File: src/rtl/poll_accumulator_pkg.sv
// Shared constants and types for the multiply-add chain and its result accumulator.
package Pollparametr;

  localparam int Const         = 8;
  localparam int N_SAMPLES_DEF = 4;

  typedef enum logic {ACCUM, HOLD} acc_state_t;

endpackage

File: src/rtl/poll_accumulator.sv
// Sums N_SAMPLES consecutive multiply-add results and offers the total on a valid/ready port.
// Upstream cannot stall: samples arriving while a total is blocked are dropped and flagged.
module poll_accumulator
  import Pollparametr::*;
#(
  parameter int WIDTH     = 2 * Const,
  parameter int N_SAMPLES = N_SAMPLES_DEF,
  parameter int ACC_W     = WIDTH + $clog2(N_SAMPLES)
) (
  input  logic                         clk,
  input  logic                         reset_n,
  input  logic                         clr,
  input  logic [WIDTH-1:0]             in_data,
  input  logic                         in_valid,
  output logic                         in_ready,
  output logic [ACC_W-1:0]             out_sum,
  output logic                         out_valid,
  input  logic                         out_ready,
  output logic [$clog2(N_SAMPLES)-1:0] sample_cnt,
  output logic                         drop_err
);

  localparam int CNT_W = $clog2(N_SAMPLES);
  localparam logic [CNT_W-1:0] LAST_IDX = CNT_W'(N_SAMPLES - 1);

  acc_state_t       state;
  logic [ACC_W-1:0] acc;

  function automatic logic [ACC_W-1:0] widen(input logic [WIDTH-1:0] x);
    return ACC_W'(x);
  endfunction

  // A blocked total can still be replaced in the same cycle it is taken downstream.
  assign in_ready = (state == ACCUM) || ((state == HOLD) && out_ready);

  always_ff @(posedge clk or negedge reset_n) begin
    if (!reset_n) begin
      state      <= ACCUM;
      acc        <= '0;
      sample_cnt <= '0;
      out_sum    <= '0;
      out_valid  <= 1'b0;
      drop_err   <= 1'b0;
    end else if (clr) begin
      state      <= ACCUM;
      acc        <= '0;
      sample_cnt <= '0;
      out_sum    <= '0;
      out_valid  <= 1'b0;
      drop_err   <= 1'b0;
    end else begin
      case (state)
        ACCUM: begin
          if (in_valid) begin
            if (sample_cnt == LAST_IDX) begin
              out_sum    <= acc + widen(in_data);
              out_valid  <= 1'b1;
              state      <= HOLD;
              acc        <= '0;
              sample_cnt <= '0;
            end else begin
              acc        <= acc + widen(in_data);
              sample_cnt <= sample_cnt + 1'b1;
            end
          end
        end
        HOLD: begin
          if (out_ready) begin
            out_valid <= 1'b0;
            state     <= ACCUM;
            // N_SAMPLES >= 2, so a lone sample here never closes a group.
            if (in_valid) begin
              acc        <= widen(in_data);
              sample_cnt <= CNT_W'(1);
            end
          end else if (in_valid) begin
            drop_err <= 1'b1;
          end
        end
        default: state <= ACCUM;
      endcase
    end
  end

endmodule
File: config.mk
export PLATFORM = asap7
export DESIGN_NAME = poll_accumulator
export DESIGN_NICKNAME = d
export VERILOG_FILES = /design/src/rtl/poll_accumulator_pkg.sv /design/src/rtl/poll_accumulator.sv
export SDC_FILE = /design/constraint.sdc
export NUM_CORES = 1
export LEC_CHECK = 0
export BUFFER_PORTS_ARGS = -buffer_cell BUFx4_ASAP7_75t_R
export CORE_UTILIZATION = 35
export CORNER = BC
export DETAILED_ROUTE_END_ITERATION = 6
export PLACE_DENSITY_LB_ADDON = 0.05
export SLEW_MARGIN = 0
export SYNTH_ARGS = -nofsm -noshare
export SYNTH_HDL_FRONTEND = slang
export SYNTH_SLANG_ARGS = --single-unit
File: constraint.sdc
# times in ps, capacitances in fF
create_clock -name clk -period 750 [get_ports clk]
set_input_delay 75 -clock clk [delete_from_list [all_inputs] [get_ports clk]]
set_output_delay 75 -clock clk [all_outputs]
set_load 1 [all_outputs]
==> results of run 1 <==
## worst max-delay path: stages (launching register included)
cell and delay, ps:
DFFASRHQNx1 51, INVx1 10, AND2x2 19, FAx1 22
INVx1 13, OA211x2 32, OR3x1 25, AO21x1 30
AOI21x1 23, XNOR2x2 28, AO222x2 27
## worst paths after layout
| check | startpoint | end | slack, ps | cells after the start |
|---|---|---|---|---|
| max in group asynchronous | reset_n | acc[6] | 687 | 1 |
| worst max register to register | acc[0] | acc[10] | 465 | 10 |
| worst max-delay path | acc[0] | acc[10] | 465 | 10 |
| worst min-delay path | reset_n | out_sum[16] | 43 | 1 |
| worst min register to register | out_sum[12] | out_sum[12] | 46 | 2 |
| min in group clk | out_sum[12] | out_sum[12] | 46 | 2 |
## registers in the layout, indices dropped and copies added (netlist names)
name	count
acc	18
drop_err	1
out_sum	18
out_valid	1
sample_cnt	2
state	1
## stage by stage
step                      hold slack, ps  total power, uW  area (um^2)  worst slack (ps)
after floorplan                    47.09            196.2        51.95             466.4
after global placement             46.52            218.9        57.59             429.5
after detailed placement           46.65            218.6        57.59             429.5
after CTS                          43.67            274.8        58.41             465.3
after global routing               42.53            283.7        58.41             454.5
final                              43.37            273.1        58.41             464.7
## cell usage in the layout (no fill, tap or decap), types with 2 or more instances in the layout
cell / n
AND2x2: 30
AND3x1: 20
AND4x1: 9
AND5x1: 3
AO211x2: 2
AO21x1: 20
AO221x1: 11
AO222x2: 3
AO22x1: 9
AO31x2: 3
AO32x1: 5
AOI211x1: 2
AOI21x1: 8
BUFx4: 48
DFFASRHQNx1: 41
INVx1: 61
INVx3: 2
MAJx2: 4
NAND2x1: 19
NAND3x1: 2
NOR2x1: 15
OA211x2: 20
OA21x2: 15
OAI21x1: 6
OR2x2: 4
OR3x1: 24
OR4x1: 2
TIEHIx1: 41
XNOR2x2: 20
XOR2x2: 3
## layout make-up
class                      count  area, um^2  area share [%]
inverter                      63       2.799           4.793
tap                           88       2.566           4.393
tie                           41       1.793           3.070
timing repair buffer          43       4.389           7.514
multi-input combinational    271       30.50           52.22
clock buffer                   6      0.7436           1.273
sequential                    41       15.54           26.61
clock inverter                 1     0.07290          0.1248
## power breakdown
part,internal (uW),total [uW],switching [uW]
combinational,69.2,146,76.9
sequential,62.8,71.4,8.58
clock,25.7,55.6,29.8
## kinds of logic after synthesis
group	count (synthesis)	share of synthesized area [%]
adder cells (fa/ha/maj)	5	1.452
other	1	0.08713
flip-flops	41	30.96
AND/OR/NAND/NOR	132	24.14
AO/OA/AOI/OAI	110	27.48
buffers and inverters	81	8.191
XOR/XNOR	24	7.697
## cell usage after synthesis, types with 2 or more instances
library cell / instances / share of area [%]
BUFx2: 18 / 2.6
OA21x2: 15 / 3.0
XOR2x2: 3 / 0.96
AND3x1: 20 / 3.5
MAJx2: 4 / 1.0
AO21x1: 20 / 3.5
AND4x1: 9 / 1.8
AO31x2: 3 / 1.4
AO221x1: 11 / 3.2
AO22x1: 9 / 2.4
OAI21x1: 6 / 1.4
AO211x2: 2 / 0.93
OR2x2: 4 / 0.70
OR4x1: 2 / 0.41
AND2x2: 30 / 5.2
NOR2x1: 15 / 2.6
AOI211x1: 2 / 0.70
DFFASRHQNx1: 41 / 31
XNOR2x2: 20 / 6.4
AO32x1: 5 / 1.2
AND5x1: 3 / 0.70
OA211x2: 20 / 4.6
AO222x2: 3 / 1.0
AOI21x1: 8 / 1.9
INVx1: 61 / 5.3
NAND2x1: 19 / 3.3
NAND3x1: 2 / 0.64
OR3x1: 24 / 4.2
## routing by layer
metal  track usage, %  part of all wire, %
M3              14.47                   46
M4              2.022                  7.8
M2              18.84                   44
M7                  0                    0
M5              1.514                  1.8
M6                  0                    0
==> results.toml, run 1 <==
[run_status]
status = "finished clean"

[detailed_routing]
wl_m4_um = 93
drt-m2-wl_um = 529
wire_per_inst_um = 2.161
dr.pass1.iters = 4
wl_um = 1197
vias = 3921
vias_per_cell = 7.078
wl_m3_um = 552
drtIter0Drc = 127
ant_nets = 0
drc = 0

[clocking]
root_buffer = "BUFx4"
worstSkewPairLatency_ps = 44
hold_buffers = 0
clock_sinks = 41
cts_setup_buffers = 0
clk_pin_slew_ps = 19
numCtsBuffers = 5
cts_tree = "done"
post_cts_resized = 0
clk_path_buf_depth = 2
htreeDepth = 2

[sta]
hold_violations = 0
setup_viol = 0
skew_ps = 2.678
tns_ps = 0
worst_pin_slew_ps = 131.4
min_period_ps = 285.3
relSlewSlack_pct = 58.92
max_freq_mhz = 3505
rsz0062_at_grt = "false"
period_share_pct = 38.04
slew_violations = 0

[worst_setup_path]
worstPathArrival_ps = 325
worstSetupEndpointType = "flop"
start_kind = "flop"
path_class = "reg2reg"
critPathMaxFanout = 5
crit_required_ps = 790

[die]
row_count = 44
die_h_um = 13.98
core_area_um2 = 141.8
die_area_um2 = 195.3
pin_count = 44
start_util_pct = 35.41
fp.dieW_um = 13.98

[final_layout]
final_nets = 488
fin_util_pct = 41.20
syn2layout_area_growth_pct = 16.35
n_fill_cell = 764
stdcell_count = 554
layout-drive-gt1-share_pct = 34.76
diodes = 0

[place]
routabilityCongestion = 0.5282
dp.cells = 547
io_buffers = 43
place_hpwl_um = 882.7

[logic_synthesis]
yosysWarningCount = 1
syn_avg_cell_area_um2 = 0.1274
syn_area_um2 = 50.20
ys_seq_elements = 41
synthArstFlopShare_pct = 100.0
yosysSeqAreaShare_pct = 30.96
synth-main-ff-cell = "DFFASRHQNx1"
synth.distinct_cells = 43
synthCells = 394

[power]
p_leak_uw = 0.03353
power_density_nw_per_um2 = 4675
vdd_drop_max_mv = 1.001

[global_routing]
grt_pass1_vias = 3466
grt_max_degree = 42
grtUsageTotal_pct = 7.588
overflow = 0
grt_first_pass_wirelength_um = 1850

[run]
cap_violations = 0

[min_path]
hold_class = "in2async"
Power figures use the tool's default switching activity.
==> run 2: changes to the inputs <==
--- a/config.mk
+++ b/config.mk
@@ -5,6 +5,7 @@
 export SDC_FILE = /design/constraint.sdc
 export NUM_CORES = 1
 export LEC_CHECK = 0
+export ABC_AREA = 1
 export BUFFER_PORTS_ARGS = -buffer_cell BUFx4_ASAP7_75t_R
 export CORE_UTILIZATION = 35
 export CORNER = BC
==> constraint.sdc (replaced) <==
# times in ps, capacitances in fF
create_clock -name clk -period 300 [get_ports clk]
set_input_delay 30 -clock clk [delete_from_list [all_inputs] [get_ports clk]]
set_output_delay 30 -clock clk [all_outputs]
set_load 1 [all_outputs]
==> run 2 against run 1 <==
Effect of this change: global-route usage down 0.27 points; combinational power rose to 4.0 times the previous value; design area down 4.1%; wire length down 13%; power rose to 3.6 times the previous value; worst setup slack worse by 400 ps; final cell count down 2.5%; non-clock buffer count up 5; worst hold slack worse by 41 ps; die area down 6.0%; maximum frequency up 24%; critical path depth unchanged.
==> results.toml, run 2 <==
[logic_synthesis]
synthCells = 368
yosysWarningCount = 1
synth-main-ff-cell = "DFFASRHQNx1"
synth_area_leaders = "DFFASRHQNx1 33%, OAI21x1 10%, NAND2x1 7.9%"
synth.distinct_cells = 32
yosys.area.top_type = "DFFASRHQNx1"
syn_area_um2 = 46.70
synthArstFlopShare_pct = 100.0
ys_seq_elements = 41
synth_top_area_share_pct = 33.28
syn_avg_cell_area_um2 = 0.1269
synth.most_common_cell = "INVx1"
yosysSeqAreaShare_pct = 33.28
ys_top_cells_by_count = "79 x INVx1, 42 x NAND2x1, 41 x DFFASRHQNx1, 41 x OAI21x1, 30 x NOR2x1"

[sta]
setup_ws_ps = 69.46
hold_violations = 0
rsz0062_at_grt = "false"
worst_pin_slew_ps = 91.79
tns_ps = 0
period_share_pct = 76.85
skew_ps = 2.374
max_freq_mhz = 4338
relSlewSlack_pct = 71.32
setup_viol = 0
slew_violations = 0
min_period_ps = 230.5

[place]
io_buffers = 43
dp_slack_ps = 72.26
post_dp_cell_area_um2 = 54.85
routabilityCongestion = 0.5445
place_hpwl_um = 798.9
dp.cells = 530

[clocking]
clock_sinks = 41
cts_setup_buffers = 0
htreeDepth = 2
clk_pin_slew_ps = 21
clk_path_buf_depth = 2
worstSkewPairLatency_ps = 44
numCtsBuffers = 5
root_buffer = "BUFx4"
cts_tree = "done"
hold_buffers = 1
post_cts_resized = 0

[die]
start_util_pct = 35.80
die_area_um2 = 183.6
pin_count = 44
die_h_um = 13.55
core_area_um2 = 130.4
row_count = 42
fp.dieW_um = 13.55

[power]
p_comb_share_pct = 60.1
power_switching_uw = 455.6
intPower_uw = 528.8
sequentialPowerShare_pct = 23.7
p_leak_uw = 0.02965
p_clk_share_pct = 16.2
vdd_drop_max_mv = 4.306
p_sw_share_pct = 46.28
power_density_nw_per_um2 = 17570
power.total_uw = 984.4

[worst_setup_path]
cp_num_cells = 10
critPathMaxStageDelay_ps = 52
cp_slowest_cell = "DFFASRHQNx1"
start_kind = "flop"
rrSetupSlack_ps = 69
path_cells = "NOR2x1 > FAx1 > INVx1 > OAI21x1 > AOI21x1 > NAND2x1 > NAND2x1 > AO21x1 > XOR2x2 > OAI21x1"
reg2reg_from = "acc[0]"
cp-endpoint = "out_sum[12]"
r2r_cells = 10
worstSetupEndpointType = "flop"
r2r-end = "out_sum[12]"
crit_family = "compound AO/OA/AOI/OAI gates"
crit_required_ps = 331
worstPathArrival_ps = 261
path_class = "reg2reg"
crit_buf_inv = 1
crit_start = "acc[0]"
critPathMaxFanout = 3

[final_layout]
top_regs = "acc: 18 flops, out_sum: 18 flops, sample_cnt: 2 flops"
syn2layout_area_growth_pct = 19.95
diodes = 0
stdcell_count = 540
final_area_um2 = 56.02
final_common_cell = "INVx1"
layout-drive-gt1-share_pct = 24.56
final_cell_mix = "79 x INVx1, 48 x BUFx4, 42 x NAND2x1"
final_nets = 477

[global_routing]
grtUsageTotal_pct = 7.320
grt_first_pass_wirelength_um = 1617
grt_pass1_vias = 3047
overflow = 0
grt_max_degree = 42

[detailed_routing]
vias = 3319
drt-m2-wl_um = 432
drtIter0Drc = 77
drc = 0
wl_m3_um = 525
ant_nets = 0
wire_per_inst_um = 1.931
dr.pass1.iters = 2
wl_um = 1043
vias_per_cell = 6.146
wl_m4_um = 57
top_layer_used = "M5"

[run]
cap_violations = 0

[min_path]
hold_class = "in2reg"
holdPathStages = 3

[run_status]
status = "finished clean"
-- run 2: power by group through the flow --
stage               clock (uW)  combinational (uW)  sequential [uW]
floorplan                    0                 516              234
global placement             0                 594              238
detailed placement           0                 596              238
CTS                        163                 598              234
global route               170                 622              236
finish                     160                 591              233
-- run 2: layout make-up --
| type | count | area (um^2) |
|---|---|---|
| inverters | 82 | 3.630 |
| repair buffers | 48 | 4.797 |
| flip-flops and latches | 41 | 15.54 |
| clock inverters | 1 | 0.1021 |
| well taps | 84 | 2.449 |
| fillers | 722 | 74.42 |
| clock buffers | 7 | 0.9185 |
| tie cells | 41 | 1.793 |
| multi-input cells | 236 | 26.78 |
-- run 2: cell families (layout without fill, tap and decap cells) --
| group | count (synthesis) | count (layout) | synth area share (%) |
|---|---|---|---|
| compound gates | 111 | 111 | 28.13 |
| other cells | 1 | 41 | 0.09366 |
| flops | 41 | 41 | 33.28 |
| xor+xnor | 31 | 31 | 10.80 |
| buf+inv | 90 | 138 | 9.273 |
| simple gates | 93 | 93 | 17.98 |
| fa+ha+maj | 1 | 1 | 0.4371 |
-- run 2: worst register-to-register path, stage delays in order (launching register included) --
cell         delay, ps
DFFASRHQNx1         52
NOR2x1              20
FAx1                26
INVx1               13
OAI21x1             10
AOI21x1             15
NAND2x1             17
NAND2x1             14
AO21x1              19
XOR2x2              22
OAI21x1              9
-- run 2: metrics by stage --
stage	util (%)	hold slack, ps
2_1_floorplan	-	13.10
3_3_place_gp	42.05	38.14
3_5_place_dp	42.05	38.25
4_1_cts	42.89	0.2168
5_1_grt	42.95	0.4206
6_report	42.95	2.277
-- run 2: per-layer routing --
metal  GRT usage, %  vias up
M1                -     1287
M2            16.45     1871
M3            15.02      128
M4            2.385       33
M5            1.754        0
M6                0        0
M7                0        -
-- run 2: how the worst min path moves through the flow --
stage	start	endpoint	slack [ps]
finish	in_data[13]	acc[13]	2
global route	in_data[13]	acc[13]	0.4
CTS	in_data[9]	acc[9]	0.2
detailed placement	out_sum[14]	out_sum[14]	38
global placement	out_sum[14]	out_sum[14]	38
floorplan	reset_n	acc[0]	13
==> run 3: changes to the inputs <==
--- a/config.mk
+++ b/config.mk
@@ -5,7 +5,7 @@
 export SDC_FILE = /design/constraint.sdc
 export NUM_CORES = 1
 export LEC_CHECK = 0
-export ABC_AREA = 1
+export ABC_AREA = 0
 export BUFFER_PORTS_ARGS = -buffer_cell BUFx4_ASAP7_75t_R
 export CORE_UTILIZATION = 35
 export CORNER = BC
==> constraint.sdc (replaced) <==
# times in ps, capacitances in fF
create_clock -name clk -period 190 [get_ports clk]
set_input_delay 19 -clock clk [delete_from_list [all_inputs] [get_ports clk]]
set_output_delay 19 -clock clk [all_outputs]
set_load 1 [all_outputs]
==> run 3 against run 2 <==
Effect of this change: combinational power up 30%; sequential power up 17%; clock-buffer cell count down 1; maximum frequency down 11%; die area up 6.4%; critical path depth up 1; sequential cell count unchanged; power up 28%; the run now ends with negative setup slack unresolved; core utilization up 4.3 points; sequential share of layout area down 4.5 points.
==> results.toml, run 3 (synthesis gave the netlist of run 1 again) <==
[global_routing]
grt_busiest_layer = "M2"
grt_use_m3_pct = 15.85
grt_pass1_vias = 3925
overflow = 0
grt_first_pass_wirelength_um = 1999
grt_use_m4_pct = 1.961
grtUsageTotal_pct = 8.230
use_m2_pct = 20.53
grt_max_degree = 34

[power]
power.total_uw = 1259
power_switching_uw = 490.1
intPower_uw = 769.3
p_comb_share_pct = 61.1
power_density_nw_per_um2 = 18800
vdd_drop_max_mv = 4.636
p_leak_uw = 0.04205
p_clk_share_pct = 17.3
p_sw_share_pct = 38.92
sequentialPowerShare_pct = 21.6

[sta]
setup_viol = 32
setup_ws_ps = -68.44
slew_violations = 0
rsz0062_at_grt = "true"
skew_ps = 3.848
worst_pin_slew_ps = 77.23
max_freq_mhz = 3869
min_period_ps = 258.4
relSlewSlack_pct = 75.86
hold_violations = 0
period_share_pct = 136.0
tns_ps = -1346

[place]
place_hpwl_um = 984.9
post_dp_cell_area_um2 = 64.78
routabilityCongestion = 0.5648
dp_slack_ps = -68.71
io_buffers = 43
dp.cells = 623

[final_layout]
stdcell_count = 646
syn2layout_area_growth_pct = 33.46
final_nets = 580
final_area_um2 = 67.00
n_fill_cell = 789
final_common_cell = "BUFx3"
top_regs = "acc: 18 flops, out_sum: 18 flops, sample_cnt: 2 flops"
diodes = 0
layout-drive-gt1-share_pct = 46.06
final_cell_mix = "75 x BUFx3, 61 x INVx1, 48 x BUFx4"

[detailed_routing]
drc = 0
wl_um = 1276
dr.pass1.iters = 4
drtIter0Drc = 109
vias_per_cell = 6.599
drt-m2-wl_um = 580
wl_m3_um = 577
wl_m4_um = 95
vias = 4263
wire_per_inst_um = 1.975
ant_nets = 0

[worst_setup_path]
crit_buf_inv = 3
path_cells = "INVx1 > AND2x2 > FAx1 > INVx1 > OA211x2 > OR3x1 > AO21x2 > AOI21x1 > BUFx3 > AND4x1 > OR3x1"
critPathMaxFanout = 5
start_kind = "flop"
worstSetupEndpointType = "flop"
path_class = "reg2reg"
cp_slowest_cell = "DFFASRHQNx1"
crit_required_ps = 222
worstPathArrival_ps = 291
critPathMaxStageDelay_ps = 45
crit_family = "simple AND/OR/NAND/NOR gates"

[die]
fp.dieW_um = 13.98
die_area_um2 = 195.3
core_area_um2 = 141.8
start_util_pct = 35.41
die_h_um = 13.98
pin_count = 44
row_count = 44

[run_status]
violations = "negative setup slack"
status = "finished, violations left"

[clocking]
clk_path_buf_depth = 2
clk_pin_slew_ps = 20
htreeDepth = 2
root_buffer = "BUFx4"
clock_sinks = 41
cts_tree = "done"
worstSkewPairLatency_ps = 45
numCtsBuffers = 5

[run]
cap_violations = 0

[min_path]
hold_class = "in2reg"
## run 3: per-stage QoR
stage	util, %	hold WS (ps)
finish	47.25	2.273
global route	47.25	0.1480
CTS	47.15	0.2675
floorplan	-	2.097
detailed placement	45.69	35.92
global placement	45.69	36.45
## run 3: path summary, 6_finish.rpt
check / startpoint / endpoint / slack, ps / cells after the start
min in group asynchronous: reset_n / acc[16] / 6 / 3
setup reg to reg: acc[0] / out_sum[10] / -68 / 11
setup / recovery: acc[0] / out_sum[10] / -68 / 11
max in group asynchronous: reset_n / acc[12] / 139 / 4
hold / removal: clr / state / 2 / 3
hold reg to reg: out_sum[12] / out_sum[12] / 47 / 2
## run 3: worst min-delay path: stages
cell,delay [ps]
BUFx2,10
BUFx4,21
AOI21x1,7
## run 3: power groups by stage
stage                     Sequential, uW  Clock [uW]  Combinational, uW
after global routing                 274         237                801
after CTS                            272         226                769
after floorplan                      283           0                494
final                                272         218                769
after detailed placement             279           0                745
after global placement               279           0                742
## run 3: metal layers
metal | vias up | part of all wire (%)
M1 | 1667 | -
M2 | 2369 | 45
M3 | 205 | 45
M4 | 22 | 7.4
M5 | 0 | 1.8
M6 | 0 | 0
M7 | - | 0
## run 3: repair_timing
action,4_1_cts,5_1_grt
pin swaps,42,23
setup buffers,7,1
hold endpoints to repair,48,0
hold buffers,9,0
setup endpoints to repair,32,33
gates resized for setup,2,1
cloned,0,0
## run 3: layout make-up
type	instances	area, um^2	area share, %
clock buffer	6	0.7436	1.110
tap	88	2.566	3.830
inverter	63	2.799	4.178
timing repair buffer	135	12.77	19.06
sequential	41	15.54	23.20
tie	41	1.793	2.677
clock inverter	1	0.07290	0.1088
multi-input combinational	271	30.71	45.83
